**src/rtl/df_seg_display.sv**
```systemverilog
// ----------------------------------------------------------------------------
// df_seg_display
//
// Output stage for the digital filter. A load strobe captures an 8-bit sample.
// A sequential double-dabble engine turns it into three BCD digits, or the
// sample is split into two hex nibbles. The result drives a time-multiplexed
// 3-digit 7-segment display.
//
// Parameters:
//   REFRESH_DIV    - clock cycles each digit stays enabled (>= 2)
//   SEG_ACTIVE_LOW - 1 inverts seg (common-anode displays)
//   DIG_ACTIVE_LOW - 1 inverts dig_en
//
// Ports:
//   CLK     in   1  clock, rising edge
//   RST     in   1  synchronous active-high reset
//   datain  in   8  filtered sample
//   load    in   1  capture request, honoured only while idle
//   hexmode in   1  0 = unsigned decimal, 1 = hex; captured with datain
//   busy    out  1  conversion/update in progress (registered)
//   seg     out  7  segments {g,f,e,d,c,b,a} (registered)
//   dig_en  out  3  one-hot digit enable, bit0 = ones digit (registered)
// ----------------------------------------------------------------------------
module df_seg_display #(
    parameter int REFRESH_DIV    = 1024,
    parameter bit SEG_ACTIVE_LOW = 1'b0,
    parameter bit DIG_ACTIVE_LOW = 1'b0
) (
    input  logic       CLK,
    input  logic       RST,
    input  logic [7:0] datain,
    input  logic       load,
    input  logic       hexmode,
    output logic       busy,
    output logic [6:0] seg,
    output logic [2:0] dig_en
);

    localparam int            CW      = $clog2(REFRESH_DIV);
    localparam logic [CW-1:0] CNT_MAX = CW'(REFRESH_DIV - 1);

    typedef enum logic [1:0] {
        S_IDLE = 2'd0,
        S_CONV = 2'd1,
        S_UPD  = 2'd2
    } state_t;

    state_t        state_q, state_d;
    logic [2:0]    iter_q, iter_d;
    logic [7:0]    sh_q, sh_d;
    logic [11:0]   bcd_q, bcd_d;
    logic [7:0]    raw_q, raw_d;
    logic          mode_q, mode_d;
    logic [3:0]    d2_q, d2_d, d1_q, d1_d, d0_q, d0_d;
    logic          blank2_q, blank2_d, blank1_q, blank1_d;
    logic          busy_q, busy_d;

    logic [CW-1:0] cnt_q, cnt_d;
    logic [1:0]    idx_q, idx_d;
    logic [6:0]    seg_q, seg_d;
    logic [2:0]    dig_q, dig_d;

    logic [11:0]   adj;
    logic [19:0]   shifted;
    logic [3:0]    cur_digit;
    logic          cur_blank;

    // Add 3 to every BCD nibble that is 5 or more, ahead of the shift.
    function automatic logic [11:0] dabble_adj(input logic [11:0] b);
        logic [11:0] r;
        r = b;
        for (int i = 0; i < 3; i++) begin
            if (b[4*i +: 4] >= 4'd5) begin
                r[4*i +: 4] = b[4*i +: 4] + 4'd3;
            end
        end
        return r;
    endfunction

    // Active-high segment pattern, bit order {g,f,e,d,c,b,a}.
    function automatic logic [6:0] decode(input logic [3:0] v);
        logic [6:0] p;
        case (v)
            4'h0:    p = 7'b0111111;
            4'h1:    p = 7'b0000110;
            4'h2:    p = 7'b1011011;
            4'h3:    p = 7'b1001111;
            4'h4:    p = 7'b1100110;
            4'h5:    p = 7'b1101101;
            4'h6:    p = 7'b1111101;
            4'h7:    p = 7'b0000111;
            4'h8:    p = 7'b1111111;
            4'h9:    p = 7'b1101111;
            4'hA:    p = 7'b1110111;
            4'hB:    p = 7'b1111100;
            4'hC:    p = 7'b0111001;
            4'hD:    p = 7'b1011110;
            4'hE:    p = 7'b1111001;
            default: p = 7'b1110001;
        endcase
        return p;
    endfunction

    // ------------------------------------------------------------------
    // Conversion FSM: next state and datapath next values
    // ------------------------------------------------------------------
    always_comb begin
        state_d  = state_q;
        iter_d   = iter_q;
        sh_d     = sh_q;
        bcd_d    = bcd_q;
        raw_d    = raw_q;
        mode_d   = mode_q;
        d2_d     = d2_q;
        d1_d     = d1_q;
        d0_d     = d0_q;
        blank2_d = blank2_q;
        blank1_d = blank1_q;
        adj      = dabble_adj(bcd_q);
        shifted  = {adj, sh_q} << 1;

        case (state_q)
            S_IDLE: begin
                if (load) begin
                    sh_d    = datain;
                    raw_d   = datain;
                    mode_d  = hexmode;
                    bcd_d   = '0;
                    iter_d  = '0;
                    state_d = S_CONV;
                end
            end
            S_CONV: begin
                // The conversion runs in hex mode too, so latency does not
                // depend on the display mode.
                bcd_d  = shifted[19:8];
                sh_d   = shifted[7:0];
                iter_d = iter_q + 3'd1;
                if (iter_q == 3'd7) begin
                    state_d = S_UPD;
                end
            end
            S_UPD: begin
                if (mode_q) begin
                    d2_d     = 4'd0;
                    d1_d     = raw_q[7:4];
                    d0_d     = raw_q[3:0];
                    blank2_d = 1'b1;
                    blank1_d = 1'b0;
                end else begin
                    d2_d     = bcd_q[11:8];
                    d1_d     = bcd_q[7:4];
                    d0_d     = bcd_q[3:0];
                    // Leading-zero blanking; the ones digit is always lit.
                    blank2_d = (bcd_q[11:8] == 4'd0);
                    blank1_d = (bcd_q[11:8] == 4'd0) && (bcd_q[7:4] == 4'd0);
                end
                state_d = S_IDLE;
            end
            default: state_d = S_IDLE;
        endcase

        busy_d = (state_d != S_IDLE);
    end

    // ------------------------------------------------------------------
    // Refresh scan and output register next values
    // ------------------------------------------------------------------
    always_comb begin
        cnt_d = cnt_q + {{(CW-1){1'b0}}, 1'b1};
        idx_d = idx_q;
        if (cnt_q == CNT_MAX) begin
            cnt_d = '0;
            case (idx_q)
                2'd0:    idx_d = 2'd1;
                2'd1:    idx_d = 2'd2;
                default: idx_d = 2'd0;
            endcase
        end

        cur_digit = 4'd0;
        cur_blank = 1'b1;
        dig_d     = 3'b000;
        case (idx_q)
            2'd0: begin
                cur_digit = d0_q;
                cur_blank = 1'b0;
                dig_d     = 3'b001;
            end
            2'd1: begin
                cur_digit = d1_q;
                cur_blank = blank1_q;
                dig_d     = 3'b010;
            end
            2'd2: begin
                cur_digit = d2_q;
                cur_blank = blank2_q;
                dig_d     = 3'b100;
            end
            default: begin
                cur_digit = 4'd0;
                cur_blank = 1'b1;
                dig_d     = 3'b000;
            end
        endcase

        seg_d = cur_blank ? 7'b0000000 : decode(cur_digit);
    end

    // ------------------------------------------------------------------
    // State registers
    // ------------------------------------------------------------------
    always_ff @(posedge CLK) begin
        if (RST) begin
            state_q  <= S_IDLE;
            iter_q   <= '0;
            sh_q     <= '0;
            bcd_q    <= '0;
            raw_q    <= '0;
            mode_q   <= 1'b0;
            d2_q     <= '0;
            d1_q     <= '0;
            d0_q     <= '0;
            blank2_q <= 1'b1;
            blank1_q <= 1'b1;
            busy_q   <= 1'b0;
            cnt_q    <= '0;
            idx_q    <= '0;
            seg_q    <= {7{SEG_ACTIVE_LOW}};
            dig_q    <= {3{DIG_ACTIVE_LOW}};
        end else begin
            state_q  <= state_d;
            iter_q   <= iter_d;
            sh_q     <= sh_d;
            bcd_q    <= bcd_d;
            raw_q    <= raw_d;
            mode_q   <= mode_d;
            d2_q     <= d2_d;
            d1_q     <= d1_d;
            d0_q     <= d0_d;
            blank2_q <= blank2_d;
            blank1_q <= blank1_d;
            busy_q   <= busy_d;
            cnt_q    <= cnt_d;
            idx_q    <= idx_d;
            // seg and dig_en update together so no digit shows its
            // neighbour's pattern.
            seg_q    <= seg_d ^ {7{SEG_ACTIVE_LOW}};
            dig_q    <= dig_d ^ {3{DIG_ACTIVE_LOW}};
        end
    end

    assign busy   = busy_q;
    assign seg    = seg_q;
    assign dig_en = dig_q;

endmodule

```
**config.mk**
```make
export PLATFORM = ihp-sg13g2
export DESIGN_NAME = df_seg_display
export DESIGN_NICKNAME = d
export VERILOG_FILES = /design/src/rtl/df_seg_display.sv
export SDC_FILE = /design/constraint.sdc
export NUM_CORES = 1
export LEC_CHECK = 0
export ABC_AREA = 1
export BUFFER_PORTS_ARGS = -buffer_cell sg13g2_buf_4
export CAP_MARGIN = 20
export CORE_MARGIN = 25
export CORE_UTILIZATION = 61
export CTS_BUF_LIST = sg13g2_buf_4 sg13g2_buf_8
export DETAILED_ROUTE_END_ITERATION = 16
export PLACE_DENSITY = 0.82
export SLEW_MARGIN = 25
export SYNTH_ARGS = -nofsm -noshare
export SYNTH_HDL_FRONTEND = slang
export SYNTH_SLANG_ARGS = --single-unit
```
**constraint.sdc**
```tcl
create_clock -name CLK -period 1.4 [get_ports CLK]
set_clock_uncertainty 0.1 [all_clocks]
set_input_delay 0.07 -clock CLK [delete_from_list [all_inputs] [get_ports CLK]]
set_output_delay 0.07 -clock CLK [all_outputs]
set_load 0.005 [all_outputs]
```
==> results of run 1 <==
metrics by stage:
stage               hold slack, ns  setup WS (ns)  util [%]  setup TNS (ns)
floorplan                   0.0831          0.266         -               0
global placement             0.144          0.132      72.2               0
detailed placement           0.151         0.0557      72.2               0
CTS                        0.00462         0.0248      78.3               0
global route                0.0227        -0.0511      79.4          -0.464
finish                      0.0141         0.0263      79.4               0
routing by layer:
metal / routed length, um / vias up / part of all wire [%]
Metal3: 4860 / 115 / 43
Metal2: 5830 / 1370 / 51
Metal4: 709 / 0 / 6.2
Metal1: - / 1609 / -
Metal5: 0 / - / 0
cell families (layout without fill, tap and decap cells):
kind of cell              count (synthesis)  after routing  synth area share (%)
xor gates and xnor gates                  1              1                 0.235
DFF                                      71             71                  56.3
AOI/OAI and AO/OA                        93             93                  14.2
other                                     1             71                 0.117
buffers and inverters                    80            158                  7.57
and+or+nand+nor                         168            168                  21.7
final cells by class:
type,count,share of cell area (%)
clock buffers,17,5.03
clock inverters,9,0.628
inverters,68,4.77
multi-input cells,262,28.8
flip-flops and latches,71,44.6
tie cells,71,6.61
repair buffers,64,9.52
flip-flops by register name (all words and copies together) (netlist names):
signal and flops:
bcd_q 12, cnt_q 10, raw_q 8, sh_q 8, seg 7, d0_q 4, d1_q 4, d2_q 4
dig_en 3, iter_q 3, idx_q 2, state_q 2, blank1_q 1, blank2_q 1, busy 1, mode_q 1
critical path: stages, from the launching register on:
cell and delay, ns:
dfrbpq_2 0.20, nand2_2 0.07, nor3_2 0.14, nand3_1 0.18, nor3_2 0.17, buf_1 0.11, buf_1 0.07, buf_1 0.06
buf_1 0.06, buf_1 0.06, nor3_1 0.04
worst paths after layout:
check / to / slack (ns)
max: cnt_q[7]$_SDFF_PP0_ / 0.03
min: iter_q[1]$_SDFFE_PP0P_ / 0.01
max reg2reg: cnt_q[7]$_SDFF_PP0_ / 0.03
min reg2reg: bcd_q[2]$_SDFFE_PP0P_ / 0.20
Yosys cell counts:
| cell type | number | share of area (%) |
|---|---|---|
| tiehi | 1 | 0.12 |
| nand2_2 | 3 | 0.53 |
| nor4_1 | 1 | 0.18 |
| nand4_1 | 2 | 0.35 |
| nand2b_1 | 1 | 0.15 |
| buf_2 | 1 | 0.15 |
| nor3_1 | 14 | 2.1 |
| nor2_1 | 52 | 6.1 |
| a21oi_1 | 20 | 2.9 |
| nand2_1 | 67 | 7.9 |
| o21ai_1 | 63 | 9.2 |
| dfrbpq_1 | 71 | 56 |
| inv_1 | 67 | 5.9 |
| a221oi_1 | 3 | 0.70 |
| and3_1 | 1 | 0.21 |
| buf_1 | 10 | 1.2 |
| xnor2_1 | 1 | 0.23 |
| inv_2 | 1 | 0.12 |
| nor2_2 | 1 | 0.18 |
| nor3_2 | 2 | 0.53 |
| buf_4 | 1 | 0.23 |
| a21o_1 | 2 | 0.41 |
| nor2b_1 | 5 | 0.73 |
| nand3_1 | 19 | 2.8 |
| a22oi_1 | 5 | 0.88 |
repair_timing:
| item | in CTS | in global routing |
|---|---|---|
| hold endpoints to repair | 29 | 0 |
| setup buffers | 0 | 12 |
| endpoints found under the setup margin | 0 | 20 |
| resized for setup | 0 | 5 |
| hold buffers | 10 | 0 |
power by group through the flow:
stage | registers [mW] | clock network (mW) | logic, mW
floorplan | 2.85 | 0 | 0.125
global placement | 2.86 | 0 | 0.195
detailed placement | 2.86 | 0 | 0.200
CTS | 2.83 | 1.46 | 0.219
global route | 2.84 | 1.55 | 0.258
finish | 2.83 | 1.44 | 0.227
==> out/summary.txt, run 1 <==
Status: complete, but fails checks
Failing checks: max-fanout violations
Clock Latency Late Sink: 0.34 ns
Placed Cells: 514
Core area: 0.00981 sq mm
Multi-input gate area: 0.00224 sq mm
Post-Route WL: 11400 um
Net Sw Frac: 16.1%
Drt initial violations: 225
DR WL/cell: 20.3 um
Cell Int Power: 3.78 mW
# diodes: 0
Overflow after GRT: 0
Pre-antenna DRT Iters: 4
Period utilisation layout: 98.1%
Drt drc: 0
CTS buffer count: 17
Metal3 Track Usage GR: 11.0%
Max-fanout violation count: 1
Fmax: 728 MHz
Tot Pwr: 4.50 mW
Critical path peak fanout: 4
Critical path launch point type: flop
Worst-path clk slew: 0.03 ns
Seq pwr share: 62.9%
YS warnings: 1
Clock Tree Buf Depth: 2
Maxcap violations: 0
Worst EP arrival: 1.48 ns
Pin slew with the least headroom to its limit: 0.401 ns
Most frequent cells in the layout: 76 x inv_1, 71 x tiehi, 70 x dfrbpq_1, 67 x nand2_1, 63 x o21ai_1
GR peak layer: Metal2
Non-filler cells, final: 562
PD cells: 578 mW/mm^2
Clock root buffer: buf_4
First-pass GRT wire length: 18300 um
Avg Inst Size Synth: 14.9 sq um
Req. time, crit path: 1.51 ns
Final count of hold timing violations: 0
Vias in the first global route: 2986
Via count: 3094
Gp weighted congestion: 0.458
Commonest non-fill, non-tap cell in the layout: inv_1
Count of pins over their slew limit: 0
Slew headroom: 84.0%
Chip width: 151 um
Syn Inst Count: 414
Final setup vio count: 0
Clock network power share: 32.0%
Leakage power: 170 nW
Metal4 GRT Util: 0.165%
HP Start: load
Die Y: 151 um
TritonCTS clock tree: built
Register area: 0.00348 sq mm
Cell Area, Synth: 0.00618 sq mm
Proportion of synthesized chip area in sequential cells: 56.3%
Hold Crit Class: in -> reg
Taps Inserted: 0
DP Area: 0.00708 sq mm
#FFs+latches synth: 71
Worst r2r src: cnt_q[0]$_SDFF_PP0_
Starting Density: 63.0%
Area Growth Syn to Fin: 26.1%
Post-synthesis cell type count: 25
Final-stage net count: 567
Htree depth: 4
Fin area: 0.00779 sq mm
Routed Antenna Nets: 0
Port bufs: 22
# IOs: 23
Die Area: 0.0227 sq mm
RSZ-0062 raised after global routing: yes
P_sw: 723 uW
CTS Sinks: 71
CP Launch Point: cnt_q[0]$_SDFF_PP0_
Antenna violations before repair: 0
Layout fillers: 422
Gate power share: 5.1%
Cell depth of the worst hold path: 6
Layout cell share with drive strength beyond 1: 9.61%
Global routing usage on Metal2: 18.8%
Setup crit end kind: flop
Largest net degree at the start of global routing: 17
Vias/cell: 5.51
R2R cell count: 10
Total GRT Usage: 7.27%
Crit Path Class: reg -> reg
IR drop worst, VDD: 8.15 mV
Row cnt: 26
HPWL Detailed: 8180 um
Post-route minimum period: 1.37 ns
Power figures use the tool's default switching activity.
==> run 2, diff against run 1 <==
- BUFFER_PORTS_ARGS: -buffer_cell sg13g2_buf_4 -> default
- CORE_UTILIZATION: 61 -> 62
- DONT_BUFFER_PORTS: default -> 1
- PLACE_DENSITY: 0.82 -> 0.81
==> out/summary.txt, run 2 (same netlist as run 1, synthesis figures left out) <==
Critical path peak fanout: 4 (unchanged)
Commonest non-fill, non-tap cell in the layout: inv_1 (unchanged)
Pre-antenna DRT Iters: 4 (unchanged)
# IOs: 23 (unchanged)
Gp weighted congestion: 0.501 (was 0.458)
Final-stage net count: 557 (was 567)
Die Y: 150 um (was 151 um)
TritonCTS clock tree: built (unchanged)
Via count: 2964 (was 3094)
Gate power share: 4.4% (was 5.1%)
Cell depth of the worst hold path: 2 (was 6)
Status: complete, but fails checks (unchanged)
Taps Inserted: 0 (unchanged)
Most frequent cells in the layout: 73 x inv_1, 71 x tiehi, 69 x dfrbpq_1, 64 x nand2_1, 63 x o21ai_1 (was 76 x inv_1, 71 x tiehi, 70 x dfrbpq_1, 67 x nand2_1, 63 x o21ai_1)
R2R setup slack: 0.05 ns (was 0.03 ns)
Area Growth Syn to Fin: 23.1% (was 26.1%)
Vias/cell: 5.37 (was 5.51)
Final setup vio count: 0 (unchanged)
Drt initial violations: 161 (was 225)
Die Area: 0.0225 sq mm (was 0.0227 sq mm)
Starting Density: 63.3% (was 63.0%)
Chip width: 150 um (was 151 um)
Count of pins over their slew limit: 0 (unchanged)
IR drop worst, VDD: 6.53 mV (was 8.15 mV)
Top flop regs: bcd_q (12), cnt_q (10) (unchanged)
Setup crit end kind: flop (unchanged)
Seq pwr share: 63.5% (was 62.9%)
Worst-path clk slew: 0.03 ns (about the same)
Overflow after GRT: 0 (unchanged)
Min Hold Slack: 0.0708 ns (was 0.0141 ns)
RSZ-0062 raised after global routing: yes (unchanged)
Clock root buffer: buf_4 (unchanged)
Net Sw Frac: 15.9% (was 16.1%)
Metal3 Wirelength: 4610 um (was 4860 um)
Vias in the first global route: 2900 (was 2986)
Critical path launch point type: flop (unchanged)
Top reg by flops: bcd_q (unchanged)
WL Metal4: 494 um (was 709 um)
Worst r2r src: cnt_q[0]$_SDFF_PP0_ (unchanged)
FF-to-FF End: idx_q[1]$_SDFFE_PP0P_ (was cnt_q[7]$_SDFF_PP0_)
Port bufs: 0 (was 22)
Metal2 Wirelength: 5840 um (was 5830 um)
Worst EP arrival: 1.46 ns (was 1.48 ns)
Routed Antenna Nets: 0 (unchanged)
Leakage power: 182 nW (was 170 nW)
Clock Tree Buf Depth: 2 (unchanged)
Row cnt: 26 (unchanged)
Total GRT Usage: 6.66% (was 7.27%)
Antenna violations before repair: 0 (unchanged)
HP Start: RST (was load)
Clock network power share: 32.1% (was 32.0%)
PD cells: 587 mW/mm^2 (was 578 mW/mm^2)
Post-Route WL: 10900 um (was 11400 um)
Crit Path Class: reg -> reg (unchanged)
Layout cell share with drive strength beyond 1: 8.51% (was 9.61%)
Htree depth: 4 (unchanged)
Largest net degree at the start of global routing: 17 (unchanged)
Cell Int Power: 3.75 mW (was 3.78 mW)
R2R cell count: 9 (was 10)
First-pass GRT wire length: 16600 um (was 18300 um)
Slew headroom: 82.6% (was 84.0%)
P_sw: 711 uW (was 723 uW)
DR WL/cell: 19.8 um (was 20.3 um)
Hold Path End: bcd_q[9]$_SDFFE_PP0P_ (was iter_q[1]$_SDFFE_PP0P_)
Hold Crit Class: in -> reg (unchanged)
CTS Sinks: 71 (unchanged)
Finished Core Util: 77.9% (was 79.4%)
Post-route minimum period: 1.35 ns (was 1.37 ns)
Core area: 0.00977 sq mm (was 0.00981 sq mm)
Failing checks: max-fanout violations (unchanged)
Drt drc: 0 (unchanged)
Req. time, crit path: 1.51 ns (about the same)
Period utilisation layout: 96.4% (was 98.1%)
Clock Latency Late Sink: 0.33 ns (was 0.34 ns)
Max-fanout violation count: 1 (unchanged)
Layout fillers: 393 (was 422)
Final count of hold timing violations: 0 (unchanged)
HPWL Detailed: 7570 um (was 8180 um)
Pin slew with the least headroom to its limit: 0.436 ns (was 0.401 ns)
# diodes: 0 (unchanged)
Fmax: 741 MHz (was 728 MHz)
Max reg flops: 12 (unchanged)
CTS buffer count: 17 (unchanged)
Maxcap violations: 0 (unchanged)
-- run 2: cell types whose count changed in the layout (fill, tap and decap cells not counted), sizes merged --
cell,previous run,this run
buf,71,59
dlygate4sd3,10,12
-- run 2: how the worst max path moves through the flow --
stage	from	to	depth (start not counted)
CTS	RST	seg[6]$_SDFF_PP0_	7
finish	cnt_q[0]$_SDFF_PP0_	idx_q[1]$_SDFFE_PP0P_	9
global placement	idx_q[0]$_SDFFE_PP0P_	seg[0]$_SDFF_PP0_	8
detailed placement	cnt_q[0]$_SDFF_PP0_	idx_q[0]$_SDFFE_PP0P_	8
floorplan	cnt_q[0]$_SDFF_PP0_	idx_q[0]$_SDFFE_PP0P_	8
global route	cnt_q[0]$_SDFF_PP0_	idx_q[1]$_SDFFE_PP0P_	9
-- run 2: critical path, stage by stage, from the launching register on --
cell and delay [ns]:
dfrbpq_2 0.19, nand2_2 0.07, nor3_2 0.15, nand3_1 0.17, nor3_2 0.15, buf_2 0.12, nand2_2 0.07, nor2_2 0.09
nand2_1 0.06, nor2b_1 0.07
-- run 2: power groups by stage --
stage                     logic (mW)  registers [mW]  clock network, mW
after floorplan                0.125            2.85                  0
after global placement         0.154            2.86                  0
after detailed placement       0.160            2.86                  0
after CTS                      0.184            2.84               1.44
after global routing           0.223            2.84               1.55
final                          0.197            2.84               1.43
-- run 2: area by class of cell --
type | instances | area (sq um) | share of cell area [%]
tie cells | 71 | 515 | 6.77
flip-flops and latches | 71 | 3480 | 45.8
clock inverters | 9 | 49.0 | 0.644
clock buffers | 17 | 392 | 5.15
inverters | 68 | 377 | 4.96
repair buffers | 54 | 528 | 6.94
multi-input cells | 262 | 2270 | 29.8
-- run 2: layer usage --
| metal | track usage (%) | share of wire [%] | vias to the layer above |
|---|---|---|---|
| Metal1 | - | - | 1585 |
| Metal2 | 17.2 | 53 | 1288 |
| Metal3 | 10.3 | 42 | 89 |
| Metal4 | 0 | 4.5 | 2 |
| Metal5 | 0 | 0.037 | - |
-- run 2: through the flow --
step	worst slack (ns)	std cells	area [sq um]	setup TNS, ns	power [mW]
2_1_floorplan	0.266	484	6690	0	2.98
3_3_place_gp	0.0867	489	6740	0	3.02
3_5_place_dp	0.0990	489	6740	0	3.02
4_1_cts	0.00434	527	7370	0	4.46
5_1_grt	-0.0822	552	7610	-0.518	4.61
6_report	0.0503	552	7610	0	4.47
-- run 2: what timing repair did --
| item | in CTS | in global routing |
|---|---|---|
| setup buffers | 0 | 24 |
| setup endpoints to repair | 0 | 28 |
| hold endpoints to repair | 48 | 0 |
| hold buffers | 12 | 0 |
| resized for setup | 0 | 17 |
==> run 3, diff against run 2 <==
- clock period: 1.4 -> 1.45 ns (I/O delays scaled with it)
==> out/summary.txt, run 3 (same netlist as run 1, synthesis figures left out) <==
Top reg by flops: bcd_q (unchanged)
Multi-input gate area: 0.00226 sq mm (was 0.00227 sq mm)
Placed Cells: 486 (was 489)
Fmax: 724 MHz (was 741 MHz)
Chip width: 150 um (unchanged)
Failing checks: max-fanout violations (unchanged)
Pin slew with the least headroom to its limit: 0.418 ns (was 0.436 ns)
Layout cell share with drive strength beyond 1: 6.54% (was 8.51%)
Commonest non-fill, non-tap cell in the layout: inv_1 (unchanged)
Maxcap violations: 0 (unchanged)
Clock Tree Buf Depth: 2 (unchanged)
CP peak stage delay: 0.19 ns (about the same)
Max reg flops: 12 (unchanged)
Tot Pwr: 4.30 mW (was 4.47 mW)
Taps Inserted: 0 (unchanged)
# diodes: 0 (unchanged)
Max-fanout violation count: 1 (unchanged)
# IOs: 23 (unchanged)
Setup crit end kind: flop (unchanged)
DR WL/cell: 20.1 um (was 19.8 um)
TritonCTS clock tree: built (unchanged)
Leakage power: 188 nW (was 182 nW)
Pre-antenna DRT Iters: 9 (was 4)
HPWL Detailed: 8000 um (was 7570 um)
Hold Crit Class: in -> reg (unchanged)
Drt drc: 0 (unchanged)
Core area: 0.00977 sq mm (unchanged)
Vias in the first global route: 2775 (was 2900)
Critical path peak fanout: 8 (was 4)
Worst-path clk slew: 0.03 ns (about the same)
Worst EP arrival: 1.49 ns (was 1.46 ns)
Post-Route WL: 10700 um (was 10900 um)
Layout fillers: 415 (was 393)
Overflow after GRT: 0 (unchanged)
CTS Sinks: 71 (unchanged)
Port bufs: 0 (unchanged)
Slew headroom: 83.3% (was 82.6%)
Largest net degree at the start of global routing: 17 (unchanged)
Vias/cell: 5.54 (was 5.37)
Non-filler cells, final: 535 (was 552)
Final count of hold timing violations: 0 (unchanged)
Req. time, crit path: 1.56 ns (was 1.51 ns)
Count of pins over their slew limit: 0 (unchanged)
CTS buffer count: 17 (unchanged)
PD cells: 579 mW/mm^2 (was 587 mW/mm^2)
Row cnt: 26 (unchanged)
Crit Path Class: reg -> reg (unchanged)
Area Growth Syn to Fin: 20.3% (was 23.1%)
Starting Density: 63.3% (unchanged)
Total GRT Usage: 6.91% (was 6.66%)
Clock Latency Late Sink: 0.33 ns (about the same)
Clock root buffer: buf_4 (unchanged)
Post-route minimum period: 1.38 ns (was 1.35 ns)
Die Area: 0.0225 sq mm (unchanged)
First-pass GRT wire length: 17100 um (was 16600 um)
Min Hold Slack: 0.136 ns (was 0.0708 ns)
Antenna violations before repair: 0 (unchanged)
IR drop worst, VDD: 5.54 mV (was 6.53 mV)
Gp weighted congestion: 0.500 (was 0.501)
Drt initial violations: 226 (was 161)
Final-stage net count: 540 (was 557)
Register area: 0.00348 sq mm (about the same)
Final setup vio count: 0 (unchanged)
Via count: 2965 (was 2964)
Period utilisation layout: 95.2% (was 96.4%)
Top flop regs: bcd_q (12), cnt_q (10) (unchanged)
Cell Chain, Critical Path: nand2_2 > nor3_2 > nand3_1 > nor3_2 > nand3_1 > nand2_2 > nor3_1 (was nand2_2 > nor3_2 > nand3_1 > nor3_2 > buf_2 > nand2_2 > nor2_2 > nand2_1 > nor2b_1)
Status: complete, but fails checks (unchanged)
Die Y: 150 um (unchanged)
Routed Antenna Nets: 0 (unchanged)
Slowest cell on the critical path: dfrbpq_1 (was dfrbpq_2)
Critical path launch point type: flop (unchanged)
Setup TNS: 0 ns (unchanged)
Htree depth: 4 (unchanged)
Most frequent cells in the layout: 75 x inv_1, 71 x tiehi, 70 x dfrbpq_1, 67 x nand2_1, 63 x o21ai_1 (was 73 x inv_1, 71 x tiehi, 69 x dfrbpq_1, 64 x nand2_1, 63 x o21ai_1)
[run 3: worst max-delay path: cells and delay by family (launching register included)]
kind / cells / cell delay, ns
DFF: 1 / 0.19
and+or+nand+nor: 7 / 0.98
[run 3: final cells by class]
type                            instances  area share, %
Sequential cell                        71           46.8
Multi-Input combinational cell        262           30.3
Tie cell                               71           6.93
Clock buffer                           17           5.27
Timing Repair Buffer                   37           5.05
Inverter                               68           5.02
Clock inverter                          9          0.658
[run 3: metrics by stage]
stage	worst slack, ns	util (%)	area [sq um]
CTS	0.0551	75.0	7320
finish	0.0697	76.2	7440
detailed placement	0.0844	68.6	6700
global placement	0.167	68.6	6700
floorplan	0.316	-	6690
global route	-0.0284	76.2	7440
[run 3: layer usage]
metal | routed length, um | track usage, % | up-vias
Metal5 | 10 | 0 | -
Metal2 | 5690 | 18.0 | 1293
Metal3 | 4540 | 10.4 | 108
Metal4 | 494 | 0.125 | 2
Metal1 | - | - | 1562
[run 3: final timing paths]
check / start / end / slack (ns) / cells past startpoint
min: datain[7] / raw_q[7]$_SDFFE_PP0P_ / 0.14 / 3
max: cnt_q[1]$_SDFF_PP0_ / cnt_q[6]$_SDFF_PP0_ / 0.07 / 7
min reg2reg: cnt_q[0]$_SDFF_PP0_ / cnt_q[0]$_SDFF_PP0_ / 0.17 / 1
max reg2reg: cnt_q[1]$_SDFF_PP0_ / cnt_q[6]$_SDFF_PP0_ / 0.07 / 7
[run 3: timing repair]
item | CTS | global route
setup buffers | 0 | 10
endpoints found under the hold margin | 48 | 0
setup endpoints to repair | 0 | 15
hold buffers | 11 | 0
resized for setup | 0 | 7
[run 3: power breakdown]
part           switching [mW]  internal (mW)
sequential             0.0262           2.71
combinational           0.128         0.0590
clock                   0.530          0.849
total                   0.684           3.62
